$ cat src/rtl/sw_debounce_pkg.sv
// Shared types and defaults for the switch debouncer.
// The optional SW_DEBOUNCE_EDGE_EN macro enables the sw_rise/sw_fall edge registers.
package sw_debounce_pkg;

    typedef enum logic [1:0] {
        S_LOW   = 2'd0,
        S_CHK_H = 2'd1,
        S_HIGH  = 2'd2,
        S_CHK_L = 2'd3
    } db_state_t;

    localparam int DB_CYCLES_DEFAULT   = 2_000_000;
    localparam int SYNC_STAGES_DEFAULT = 2;

    function automatic logic is_check(db_state_t s);
        return (s == S_CHK_H) || (s == S_CHK_L);
    endfunction

endpackage

$ cat src/rtl/sw_debounce_ch.sv
// One debounce channel: input synchronizer, four-state FSM and run counter.
// With SW_DEBOUNCE_EDGE_EN defined it also registers one-cycle rise/fall pulses.
module sw_debounce_ch
    import sw_debounce_pkg::*;
#(
    parameter int DB_CYCLES   = DB_CYCLES_DEFAULT,
    parameter int SYNC_STAGES = SYNC_STAGES_DEFAULT
) (
    input  logic clk,
    input  logic rst_n,
    input  logic raw,
    output logic level,
    output logic rise,
    output logic fall,
    output logic chk
);

    localparam int CW = $clog2(DB_CYCLES);
    localparam logic [CW-1:0] CNT_MAX = CW'(DB_CYCLES - 1);
    localparam logic [CW-1:0] CNT_ONE = CW'(1);

    logic [SYNC_STAGES-1:0] sync_reg;
    logic                   synced;
    db_state_t              state_reg, state_next;
    logic [CW-1:0]          cnt_reg, cnt_next;
    logic                   level_reg, level_next;

    always_ff @(posedge clk or negedge rst_n) begin
        if (!rst_n) begin
            sync_reg <= '0;
        end else begin
            sync_reg <= {sync_reg[SYNC_STAGES-2:0], raw};
        end
    end

    assign synced = sync_reg[SYNC_STAGES-1];

    // cnt counts consecutive samples that disagree with the current level;
    // commit happens on the DB_CYCLES-th one, so cnt tops out at DB_CYCLES-1.
    always_comb begin
        state_next = state_reg;
        cnt_next   = '0;
        case (state_reg)
            S_LOW: begin
                if (synced) begin
                    state_next = S_CHK_H;
                    cnt_next   = CNT_ONE;
                end
            end
            S_HIGH: begin
                if (!synced) begin
                    state_next = S_CHK_L;
                    cnt_next   = CNT_ONE;
                end
            end
            S_CHK_H: begin
                if (!synced) begin
                    state_next = S_LOW;
                end else if (cnt_reg == CNT_MAX) begin
                    state_next = S_HIGH;
                end else begin
                    cnt_next = cnt_reg + CNT_ONE;
                end
            end
            S_CHK_L: begin
                if (synced) begin
                    state_next = S_HIGH;
                end else if (cnt_reg == CNT_MAX) begin
                    state_next = S_LOW;
                end else begin
                    cnt_next = cnt_reg + CNT_ONE;
                end
            end
            default: state_next = S_LOW;
        endcase
    end

    assign level_next = (state_next == S_HIGH) || (state_next == S_CHK_L);

    always_ff @(posedge clk or negedge rst_n) begin
        if (!rst_n) begin
            state_reg <= S_LOW;
            cnt_reg   <= '0;
            level_reg <= 1'b0;
        end else begin
            state_reg <= state_next;
            cnt_reg   <= cnt_next;
            level_reg <= level_next;
        end
    end

    assign level = level_reg;
    assign chk   = is_check(state_reg);

`ifdef SW_DEBOUNCE_EDGE_EN
    logic rise_reg, fall_reg;

    always_ff @(posedge clk or negedge rst_n) begin
        if (!rst_n) begin
            rise_reg <= 1'b0;
            fall_reg <= 1'b0;
        end else begin
            rise_reg <= level_next & ~level_reg;
            fall_reg <= ~level_next & level_reg;
        end
    end

    assign rise = rise_reg;
    assign fall = fall_reg;
`else
    assign rise = 1'b0;
    assign fall = 1'b0;
`endif

endmodule

$ cat src/rtl/sw_debounce.sv
// Multi-channel switch debouncer: N_CH independent channels plus a registered busy flag.
// Define SW_DEBOUNCE_EDGE_EN to enable the sw_rise/sw_fall pulse outputs.
module sw_debounce
    import sw_debounce_pkg::*;
#(
    parameter int N_CH        = 8,
    parameter int DB_CYCLES   = DB_CYCLES_DEFAULT,
    parameter int SYNC_STAGES = SYNC_STAGES_DEFAULT
) (
    input  logic            clk,
    input  logic            rst_n,
    input  logic [N_CH-1:0] sw_in,
    output logic [N_CH-1:0] sw_level,
    output logic [N_CH-1:0] sw_rise,
    output logic [N_CH-1:0] sw_fall,
    output logic            busy
);

    logic [N_CH-1:0] chk;
    logic            busy_reg;

    genvar gi;
    generate
        for (gi = 0; gi < N_CH; gi++) begin : g_ch
            sw_debounce_ch #(
                .DB_CYCLES  (DB_CYCLES),
                .SYNC_STAGES(SYNC_STAGES)
            ) u_ch (
                .clk  (clk),
                .rst_n(rst_n),
                .raw  (sw_in[gi]),
                .level(sw_level[gi]),
                .rise (sw_rise[gi]),
                .fall (sw_fall[gi]),
                .chk  (chk[gi])
            );
        end
    endgenerate

    always_ff @(posedge clk or negedge rst_n) begin
        if (!rst_n) begin
            busy_reg <= 1'b0;
        end else begin
            busy_reg <= |chk;
        end
    end

    assign busy = busy_reg;

endmodule

$ cat config.mk
export PLATFORM = asap7
export DESIGN_NAME = sw_debounce
export DESIGN_NICKNAME = d
export VERILOG_FILES = /design/src/rtl/sw_debounce_pkg.sv /design/src/rtl/sw_debounce_ch.sv /design/src/rtl/sw_debounce.sv
export SDC_FILE = /design/constraint.sdc
export NUM_CORES = 1
export LEC_CHECK = 0
export ABC_AREA = 1
export ABC_CLOCK_PERIOD_IN_PS = 235
export BUFFER_PORTS_ARGS = -buffer_cell BUFx4_ASAP7_75t_R
export CAP_MARGIN = 10
export CORE_MARGIN = 1
export CORE_UTILIZATION = 63
export CORNER = BC
export CTS_CLUSTER_SIZE = 10
export DETAILED_ROUTE_END_ITERATION = 10
export PLACE_DENSITY = 0.83
export REMOVE_ABC_BUFFERS = 1
export SETUP_SLACK_MARGIN = 40.0
export SLEW_MARGIN = 20
export SYNTH_ARGS = -nofsm -noshare
export SYNTH_HDL_FRONTEND = slang
export SYNTH_HIERARCHICAL = 1
export SYNTH_MINIMUM_KEEP_SIZE = 0
export SYNTH_SLANG_ARGS = --single-unit
$ cat constraint.sdc
# times in ps, capacitances in fF
create_clock -name clk -period 235 [get_ports clk]
set_input_delay 11.75 -clock clk [delete_from_list [all_inputs] [get_ports clk]]
set_output_delay 11.75 -clock clk [all_outputs]
set_load 0.5 [all_outputs]
==> summary.txt, run 1 <==
Final Cycle Share: 81.8%
Starting density of the core: 64.4%
Slowest cell delay on critical path: 52 ps
Wire length on M2: 1010 um
CP dominant cell by count: NOR2x2
Yosys warns: 40
Gr ovfl total: 0
M3 wire length: 1420 um
Share of cells above drive strength 1: 30.7%
Worst Path Required: 289 ps
Max Slew Vio Count: 0
Post-Syn Area per Cell: 0.148 um^2
Number of global-route vias before repair: 10325
Worst Path Class, Setup: reg -> reg
Area leader, netlist: DFFASRHQNx1
Port bufs: 18
FILL cells: 1366
Worst setup SP type: flop
Ys flop type: DFFASRHQNx1
Crit path arrival time: 246 ps
Post-route minimum period: 192 ps
Via count: 10603
Routed WL: 2660 um
LEAKAGE: 0.107 uW
DRT Pass-1 Iters: 3
Run status: complete, no violations
Crit end category: flop
Die Y: 19.0 um
Critical path peak fanout: 9
Number of buffers created by CTS: 25
Area of the mapped netlist: 183 um^2
Cell with the most instances after synthesis: NOR2x1
Clock Latency Late Sink: 70 ps
Setup TNS: 0 ps
Area growth, synth to finish: 16.2%
Sequential element share of the synthesized area: 41.7%
Worst hold path class: in -> reg
CP Buf/Inv Count: 1
Initial detailed-routing violation count: 139
Clock Path Buffers: 3
Fin nets: 1603
CP Cell Sequence: NOR2x2, AND2x4, NAND2x2, NOR2x2, AOI21x1, BUFx4f, OAI21x1, NOR2x2
Number of instances in the placed design: 1573
Slew HR: 40.9%
Antenna cell count: 0
Critical Path Slowest Stage Cell: DFFASRHQNx1
Max reg flops: 168
Fmax: 5200 MHz
Clock Skew: 4.66 ps
Slew @ Worst Pin: 189 ps
Antenna Nets Post-Route: 0
Clock Sinks: 201
CTS tree: done
Asr flop ratio synth: 100%
Row count: 62
Hpwl dp: 1950 um
Delay-heaviest family, CP: simple AND/OR/NAND/NOR gates
Clock root buffer: BUFx4
Final Wtd Congestion: 0.539
GRT Overall Usage: 9.02%
Drt via density: 6.14
Global-route wire length before repair: 4520 um
Number of I/O pins: 35
Top-area cell type share of the netlist area: 41.7%
Die width: 19.0 um
Synth unique cells: 34
H-tree Lvls: 1
Cell count after synthesis: 1236
Drt wl/cell: 1.54 um
Core area: 284 um^2
Non-Filler Instances: 1726
Yosys reg bits: 201
Worst-path clk slew: 11 ps
Most frequent cells after synthesis: NOR2x1, DFFASRHQNx1, NAND2x1, INVx1, AND3x4
Top Metal Used: M5
Pin count of the biggest net entering global routing: 49
Die Area: 362 um^2
Final hold violations: 0
Max Cap Viol: 0
Post-route DRC: 0
Final setup violation count: 0
Peak VDD IR: 4.00 mV
Power per cell area: 9330 mW/mm^2
M4 wire len: 176 um
Synth area leaders: DFFASRHQNx1, NOR2x1, NAND2x1
Unrepaired setup endpoints after global routing: true
Hold Worst Slack: 5.31 ps
stage by stage:
stage                     power, uW  instance area, um^2  util (%)  setup slack, ps
after floorplan                 907                  189         -             26.1
after global placement          955                  197      69.3             31.8
after detailed placement        957                  197      69.3             30.0
after CTS                      1980                  207      72.9             40.9
after global routing           2050                  212      74.8             37.5
final                          1980                  212      74.8             42.7
worst reg2reg max path: cells and delay by family (launching register included):
family / cells / stage delay (ps)
AOI/OAI and AO/OA: 2 / 32
buffers and inverters: 1 / 24
DFF: 1 / 52
and+or+nand+nor: 5 / 69
layout make-up:
type,instances,area (um^2),area share (%)
clock buffers,35,5.35,2.52
clock inverters,1,0.0729,0.0343
inverters,175,7.96,3.75
multi-input cells,819,95.7,45.1
flip-flops and latches,201,76.2,35.9
well taps,124,3.62,1.70
tie cells,217,9.49,4.47
repair buffers,154,13.9,6.55
cells by family after synthesis:
group	after synthesis	synth area share, %
other	17	0.407
AO/OA/AOI/OAI	96	5.97
XOR/XNOR	57	5.00
buffers and inverters	199	5.63
flip-flops	201	41.7
AND/OR/NAND/NOR	666	41.3
metal layers:
layer,vias up,track usage [%]
M2,5912,21.2
M6,0,0
M1,4257,-
M3,386,19.6
M5,0,1.52
M4,48,1.61
M7,-,0
layout by cell type (no fill, tap or decap), types with 2 or more instances in the layout:
cell type	Yosys	final
NAND2x2	29	30
NOR2x2	44	45
AND2x2	48	48
TIELOx1	8	16
BUFx3	0	75
INVx2	17	16
OR2x4	12	12
OAI21x1	38	38
BUFx6f	8	14
OA21x2	8	8
INVx3	0	2
AND2x4	7	7
NAND2x1	159	158
AND3x1	25	25
AND3x4	61	61
INVx1	157	157
XNOR2x2	35	35
NOR3x1	16	16
TIEHIx1	9	201
AOI21x1	41	41
NAND3x2	6	7
DFFASRHQNx1	201	201
OR4x1	13	13
NOR2x1	206	205
OR2x2	5	5
BUFx8	0	25
BUFx2	16	52
AO21x1	8	8
BUFx4	0	21
NAND3x1	30	29
XOR2x2	22	22
repair_timing:
action	4_1_cts	5_1_grt
endpoints found under the setup margin	91	52
hold buffers	46	0
endpoints found under the hold margin	86	0
setup buffers	13	58
gates cloned	0	0
pin swaps	6	17
gates resized for setup	1	6
report_power, final:
group	internal, uW	total (uW)	switching, uW	leakage (uW)
Clock	572	1010	437	0.00457
Sequential	767	782	14.6	0.0206
Combinational	67.3	190	123	0.0820
worst paths after layout:
| path | depth (start not counted) | to | from | slack, ps |
|---|---|---|---|---|
| max | 8 | g_ch[1].u_ch/cnt_reg[19] | g_ch[1].u_ch/cnt_reg[0] | 43 |
| min | 6 | g_ch[5].u_ch/sync_reg[0] | sw_in[5] | 5 |
| max reg2reg | 8 | g_ch[1].u_ch/cnt_reg[19] | g_ch[1].u_ch/cnt_reg[0] | 43 |
| min reg2reg | 1 | g_ch[3].u_ch/sync_reg[1] | g_ch[3].u_ch/sync_reg[0] | 31 |
| max in group asynchronous | 6 | g_ch[6].u_ch/cnt_reg[6] | rst_n | 152 |
| min in group asynchronous | 6 | g_ch[2].u_ch/sync_reg[1] | rst_n | 6 |
Power figures use the tool's default switching activity.
==> run 2: changes to the inputs <==
ABC_AREA = 0   (was 1)
ABC_CLOCK_PERIOD_IN_PS = 190   (was 235)
CORE_UTILIZATION = 62   (was 63)
PLACE_DENSITY = 0.82   (was 0.83)
clock period = 190 ps   (was 235 ps; I/O delays follow)
==> run 2 against run 1 <==
The flow now finishes with violations (setup timing). Flip-flop and latch count unchanged. Setup slack worse by 46 ps. Non-clock buffer count up 186. Fmax down 0.59%. Register-to-register slack worse by 46 ps. Clock power up 17%. Sequential share of layout area up 1.8 points. Synthesized cell count down 18%. Area after synthesis down 14%. Design area down 4.8%. Clock skew up 0.70 ps. Final cell count down 4.5%. Largest power group unchanged.
==> summary.txt, run 2 <==
Sequential Power Share: 40.4% (+0.9 points)
Via count: 12101 (+14%)
Worst hold path class: in -> reg
Number of buffers created by CTS: 24 (-4.0%)
Asr flop ratio synth: 100% (unchanged)
Internal Dissipation: 1690 uW (+20%)
GRT Overall Usage: 11.9% (+2.9 points)
Area of the mapped netlist: 156 um^2 (-14%)
Port bufs: 18 (unchanged)
Worst setup SP type: flop
Crit end category: flop
Clock Path Buffers: 3 (unchanged)
Failing checks: setup timing
Routed WL: 3320 um (+25%)
Final hold violations: 0 (unchanged)
Max Cap Viol: 0 (unchanged)
Share of cells above drive strength 1: 40.8% (+10 points)
Cell count after synthesis: 1015 (-18%)
CP Buf/Inv Count: 0 (-1)
Synth area leaders: DFFASRHQNx1, OAI21x1, AND3x1
Starting density of the core: 63.1% (-1.3 points)
Net switching power: 688 uW (+20%)
Worst Path Class, Setup: reg -> reg
Worst Path Required: 253 ps (-36 ps)
Hpwl dp: 2050 um (+4.8%)
Die width: 17.9 um (-6.0%)
HP Start: sw_in[0]
Seq. cell area: 76.2 um^2 (unchanged)
Drt via density: 7.34 (+20%)
R2R Path Start: g_ch[6].u_ch/cnt_reg[0]
Antenna cell count: 0 (unchanged)
Commonest non-fill, non-tap cell in the layout: BUFx3
Yosys reg bits: 201 (unchanged)
Max Slew Vio Count: 0 (unchanged)
Most frequent cells after synthesis: DFFASRHQNx1, INVx1, OAI21x1, AND3x1, OR3x1
Hold depth: 6 (unchanged)
Fmax: 5170 MHz (-0.59%)
Grt M4 use: 1.72% (+0.11 points)
Post-route minimum period: 193 ps (+1.15 ps)
Die Area: 320 um^2 (-12%)
Cell area after layout: 202 um^2 (-4.8%)
GRT Max-Usage Layer: M3
Drt wl/cell: 2.02 um (+31%)
Clock root buffer: BUFx4
Gr ovfl total: 0 (unchanged)
Clock Power Share: 49.5% (-1.4 points)
Number of global-route vias before repair: 11166 (+8.1%)
Final Cycle Share: 102% (+20 points)
Run status: finished, violations left
Area leader, netlist: DFFASRHQNx1
Sequential element share of the synthesized area: 48.7% (+7.0 points)
DRT Pass-1 Iters: 4 (+1)
Synth unique cells: 36 (+5.9%)
M2 GRT Util: 26.4% (+5.2 points)
Worst R2R Setup Slack: -3 ps (-46 ps)
Max reg flops: 168 (unchanged)
RR Endpoint: g_ch[6].u_ch/cnt_reg[13]
M3 GRT Util: 27.8% (+8.2 points)
Clock Latency Late Sink: 72 ps (about the same)
Slew HR: 66.4% (+26 points)
Crit path arrival time: 256 ps (+10 ps)
Final Worst Setup Slack: -3.43 ps (-46.1 ps)
Critical Path Slowest Stage Cell: OR5x2
Top-area cell type share of the netlist area: 48.7% (+7.0 points)
Cell with the most instances after synthesis: DFFASRHQNx1
Multi-input logic area: 71.7 um^2 (-25%)
Yosys warns: 40 (unchanged)
Final setup violation count: 12 (+12)
CP Cell Sequence: OR5x2, OR3x1, OA31x2, OA211x2
Slew @ Worst Pin: 107 ps (-81.7 ps)
Total power: 2380 uW (+20%)
Switching fraction of total power: 28.9% (-0.10 points)
DP Area: 182 um^2 (-7.6%)
Peak VDD IR: 9.04 mV (+130%)
Setup TNS: -17.3 ps (-17.3 ps)
Power per cell area: 11800 mW/mm^2 (+26%)
Final Wtd Congestion: 0.565 (+4.7%)
Worst-path clk slew: 11 ps (about the same)
Slowest cell delay on critical path: 51 ps (about the same)
Global-route wire length before repair: 5220 um (+16%)
Die Y: 17.9 um (-6.0%)
Ys flop type: DFFASRHQNx1
CTS tree: done
Post-route DRC: 0 (unchanged)
Antenna Nets Post-Route: 0 (unchanged)
Number of I/O pins: 35 (unchanged)
Area growth, synth to finish: 29.2%
Post-Syn Area per Cell: 0.154 um^2 (+4.2%)
Min-Delay Endpoint: g_ch[0].u_ch/sync_reg[0]
Clock Sinks: 201 (unchanged)
Row count: 58 (-6.5%)
Fin nets: 1536 (-4.2%)
H-tree Lvls: 1 (unchanged)
Core area: 248 um^2 (-13%)
Initial detailed-routing violation count: 330 (+140%)
Logic pwr share: 10.1% (+0.5 points)
Pin count of the biggest net entering global routing: 62 (+27%)
Commonest non-fill, non-tap cells in the layout: BUFx3, DFFASRHQNx1, TIEHIx1, INVx1, OAI21x1
Worst r2r path cells: 4 (-4)
Clock Skew: 5.36 ps (+0.698 ps)
FILL cells: 1020 (-25%)
Delay-heaviest family, CP: simple AND/OR/NAND/NOR gates
Critical path peak fanout: 10 (+1)
Unrepaired setup endpoints after global routing: true
LEAKAGE: 0.121 uW (+13%)
-- run 2: logic make-up after synthesis --
family                    synth area share, %
and+or+nand+nor                          28.5
DFF                                      48.7
AOI/OAI and AO/OA                        12.7
buffers and inverters                    6.32
xor gates and xnor gates                 3.28
other                                   0.476
-- run 2: timing repair --
action | 4_1_cts | 5_1_grt
gates resized for setup | 80 | 21
hold buffers | 50 | 2
cloned | 5 | 3
endpoints found under the hold margin | 209 | 2
setup buffers | 47 | 32
pin swaps | 153 | 85
endpoints found under the setup margin | 188 | 192
-- run 2: power groups by stage --
stage          clock network [uW]  registers [uW]  logic [uW]
6_report                     1180             961         242
5_1_grt                      1230             961         253
4_1_cts                      1170             961         225
3_5_place_dp                    0             982         184
3_3_place_gp                    0             981         183
2_1_floorplan                   0             987        98.0
-- run 2: per-layer routing --
metal,wire length [um],vias up,part of all wire (%)
M1,-,4417,-
M2,1060,6778,32
M3,1890,846,57
M4,317,60,9.5
M5,60,0,1.8
M6,0,0,0
M7,0,-,0
-- run 2: how the worst max path moves through the flow --
stage / slack [ps] / startpoint / cells after the start / endpoint
after CTS: -2 / g_ch[4].u_ch/cnt_reg[2] / 4 / g_ch[4].u_ch/cnt_reg[0]
after global placement: -3 / g_ch[6].u_ch/cnt_reg[0] / 5 / g_ch[6].u_ch/cnt_reg[1]
after floorplan: -44 / g_ch[0].u_ch/cnt_reg[0] / 4 / g_ch[0].u_ch/cnt_reg[11]
after detailed placement: -6 / g_ch[6].u_ch/cnt_reg[0] / 5 / g_ch[6].u_ch/cnt_reg[1]
after global routing: -5 / g_ch[0].u_ch/cnt_reg[1] / 5 / g_ch[0].u_ch/cnt_reg[9]
final: -3 / g_ch[6].u_ch/cnt_reg[0] / 4 / g_ch[6].u_ch/cnt_reg[13]
-- run 2: cell type report --
| cell class | instances | area share (%) |
|---|---|---|
| Clock buffer | 32 | 2.41 |
| Multi-Input combinational cell | 650 | 35.5 |
| Timing Repair Buffer | 340 | 16.0 |
| Inverter | 92 | 2.06 |
| Sequential cell | 201 | 37.7 |
| Tie cell | 217 | 4.70 |
| Tap cell | 116 | 1.67 |
-- run 2: through the flow --
stage | instances | worst slack, ps | hold slack, ps | util (%)
after floorplan | 1157 | -43.6 | -7.40 | -
after global placement | 1477 | -2.98 | 15.8 | 73.4
after detailed placement | 1477 | -5.67 | 15.8 | 73.4
after CTS | 1611 | -1.94 | 0.503 | 79.9
after global routing | 1648 | -5.47 | 1.98 | 81.5
final | 1648 | -3.43 | 4.65 | 81.5
-- run 2: worst reg2reg max path, stage by stage (launching register included) --
cell and delay (ps):
DFFASRHQNx1 42, OR5x2 51, OR3x1 29, OA31x2 28
OA211x2 35
==> run 3: changes to the inputs <==
RECOVER_POWER = 25   (was not set)
SETUP_SLACK_MARGIN = not set   (was 40.0)
==> run 3 against run 2 <==
The run still ends with setup timing unresolved. Fmax is 1.3% higher. Via count down 5.5%. Final cell count down 3.7%. Design area down 4.5%. Power fell by 1.5%. Count of clock-buffer cells in the layout unchanged. Clock skew decreased by 0.064 ps. Clock power barely moved. Critical path depth is the same. First-iteration DRC count grew 6.1%. Non-clock buffer count decreased by 58. Setup slack improved by 2.4 ps. Largest cell class unchanged.
==> summary.txt, run 3 (synthesis results as in run 2) <==
Run status: finished, violations left
Failing checks: setup timing
Worst setup SP type: flop
M4 wire len: 268 um (-15%)
Number of I/O pins: 35 (unchanged)
Die Y: 17.9 um (unchanged)
Drt via density: 7.21 (-1.8%)
Non-Filler Instances: 1587 (-3.7%)
Peak VDD IR: 8.21 mV (-9.2%)
Critical path peak fanout: 10 (unchanged)
Area growth, synth to finish: 23.4%
Final hold violations: 0 (unchanged)
Final Wtd Congestion: 0.565 (unchanged)
Slew @ Worst Pin: 180 ps (+72.4 ps)
Core area: 248 um^2 (unchanged)
LEAKAGE: 0.107 uW (-11%)
Slew HR: 43.8% (-23 points)
Max reg flops: 168 (unchanged)
Number of instances in the placed design: 1477 (unchanged)
Starting density of the core: 63.1% (unchanged)
Max Slew Vio Count: 0 (unchanged)
Final Worst Setup Slack: -1.00 ps (+2.43 ps)
Dpl ws: -5.67 ps (unchanged)
Final setup violation count: 2 (-10)
Unrepaired setup endpoints after global routing: true
Die Area: 320 um^2 (unchanged)
Number of buffers created by CTS: 24 (unchanged)
Worst Path Required: 253 ps (about the same)
CP Buf/Inv Count: 0 (unchanged)
Clock Skew: 5.29 ps (-0.0637 ps)
Row count: 58 (unchanged)
Number of global-route vias before repair: 10747 (-3.8%)
Die width: 17.9 um (unchanged)
Clock Latency Late Sink: 72 ps (about the same)
Clock Sinks: 201 (unchanged)
Post-route minimum period: 191 ps (-2.43 ps)
Clock root buffer: BUFx4
Setup TNS: -1.75 ps (+15.5 ps)
Hpwl dp: 2050 um (unchanged)
Final Cycle Share: 101% (-1.3 points)
Drt wl/cell: 1.85 um (-8.3%)
Antenna cell count: 0 (unchanged)
Global-route wire length before repair: 4860 um (-7.0%)
Wire length on M2: 992 um (-6.3%)
H-tree Lvls: 1 (unchanged)
Crit path arrival time: 254 ps (-2 ps)
CTS tree: done
Clock Path Buffers: 3 (unchanged)
Gr ovfl total: 0 (unchanged)
Pin count of the biggest net entering global routing: 62 (unchanged)
Max Cap Viol: 0 (unchanged)
Delay-heaviest family, CP: simple AND/OR/NAND/NOR gates
Via count: 11439 (-5.5%)
CP Cell Sequence: OR5x2, OR3x1, OA31x2, OA211x2
Critical Path Slowest Stage Cell: OR5x2
Port bufs: 18 (unchanged)
Total power: 2350 uW (-1.5%)
Worst hold path class: in -> reg
Power per cell area: 12200 mW/mm^2 (+3.1%)
Post-route DRC: 0 (unchanged)
Fin nets: 1475 (-4.0%)
Worst-path clk slew: 11 ps (about the same)
Hold Worst Slack: 4.24 ps (-0.413 ps)
Fmax: 5240 MHz (+1.3%)
Worst Path Class, Setup: reg -> reg
Initial detailed-routing violation count: 350 (+6.1%)
Routed WL: 2930 um (-12%)
Share of cells above drive strength 1: 36.8% (-4.0 points)
Commonest non-fill, non-tap cells in the layout: DFFASRHQNx1, TIEHIx1, BUFx3, INVx1, OAI21x1
DRT Pass-1 Iters: 4 (unchanged)
M3 wire length: 1600 um (-15%)
FILL cells: 1126 (+10%)
GRT Overall Usage: 11.0% (-0.95 points)
Crit end category: flop
Antenna Nets Post-Route: 0 (unchanged)
Slowest cell delay on critical path: 51 ps (about the same)
[run 3: what timing repair did]
action,4_1_cts,5_1_grt
hold buffers,50,2
setup buffers,10,14
endpoints found under the setup margin,51,86
cloned,0,3
hold endpoints to repair,209,2
gates resized for setup,7,8
pin swaps,16,53
[run 3: worst min-delay path, stage by stage]
cell and delay, ps:
BUFx2 10, BUFx2 12, BUFx2 12, BUFx4 17, BUFx2 12, BUFx2 12
[run 3: final timing paths]
| check | from | to | slack (ps) | depth (start not counted) |
|---|---|---|---|---|
| setup / recovery | g_ch[6].u_ch/cnt_reg[4] | g_ch[6].u_ch/cnt_reg[13] | -1 | 4 |
| hold / removal | sw_in[0] | g_ch[0].u_ch/sync_reg[0] | 4 | 6 |
| setup reg to reg | g_ch[6].u_ch/cnt_reg[4] | g_ch[6].u_ch/cnt_reg[13] | -1 | 4 |
| hold reg to reg | g_ch[5].u_ch/sync_reg[0] | g_ch[5].u_ch/sync_reg[1] | 30 | 1 |
| max in group asynchronous | rst_n | g_ch[2].u_ch/cnt_reg[19] | 77 | 7 |
| min in group asynchronous | rst_n | g_ch[1].u_ch/cnt_reg[19] | 7 | 6 |
[run 3: layout make-up]
cell class                 instances  area [um^2]  share of cell area [%]
sequential                       201         76.2                    39.5
clock buffer                      32         4.87                    2.52
multi-input combinational        647         69.7                    36.1
timing repair buffer             282         25.3                    13.1
tap                              116         3.38                    1.75
inverter                          92         4.02                    2.09
tie                              217         9.49                    4.92
[run 3: metrics by stage]
step                      utilization (%)  cell area (um^2)
final                                77.9               193
after global routing                 77.9               193
after CTS                            77.2               191
after detailed placement             73.4               182
after global placement               73.4               182
after floorplan                         -               159
[run 3: routing by layer]
layer / up-vias / part of all wire (%) / GRT usage (%)
M2: 6367 / 34 / 24.9
M3: 720 / 55 / 24.6
M6: 0 / 0 / 0
M1: 4288 / - / -
M4: 64 / 9.1 / 1.80
M7: - / 0 / 0
M5: 0 / 2.3 / 2.03
[run 3: power by group]
part	internal [uW]	total, uW	leakage, uW	switching, uW
Clock	640	1170	0.00410	529
Sequential	949	961	0.0206	12.3
Combinational	87.1	215	0.0826	128
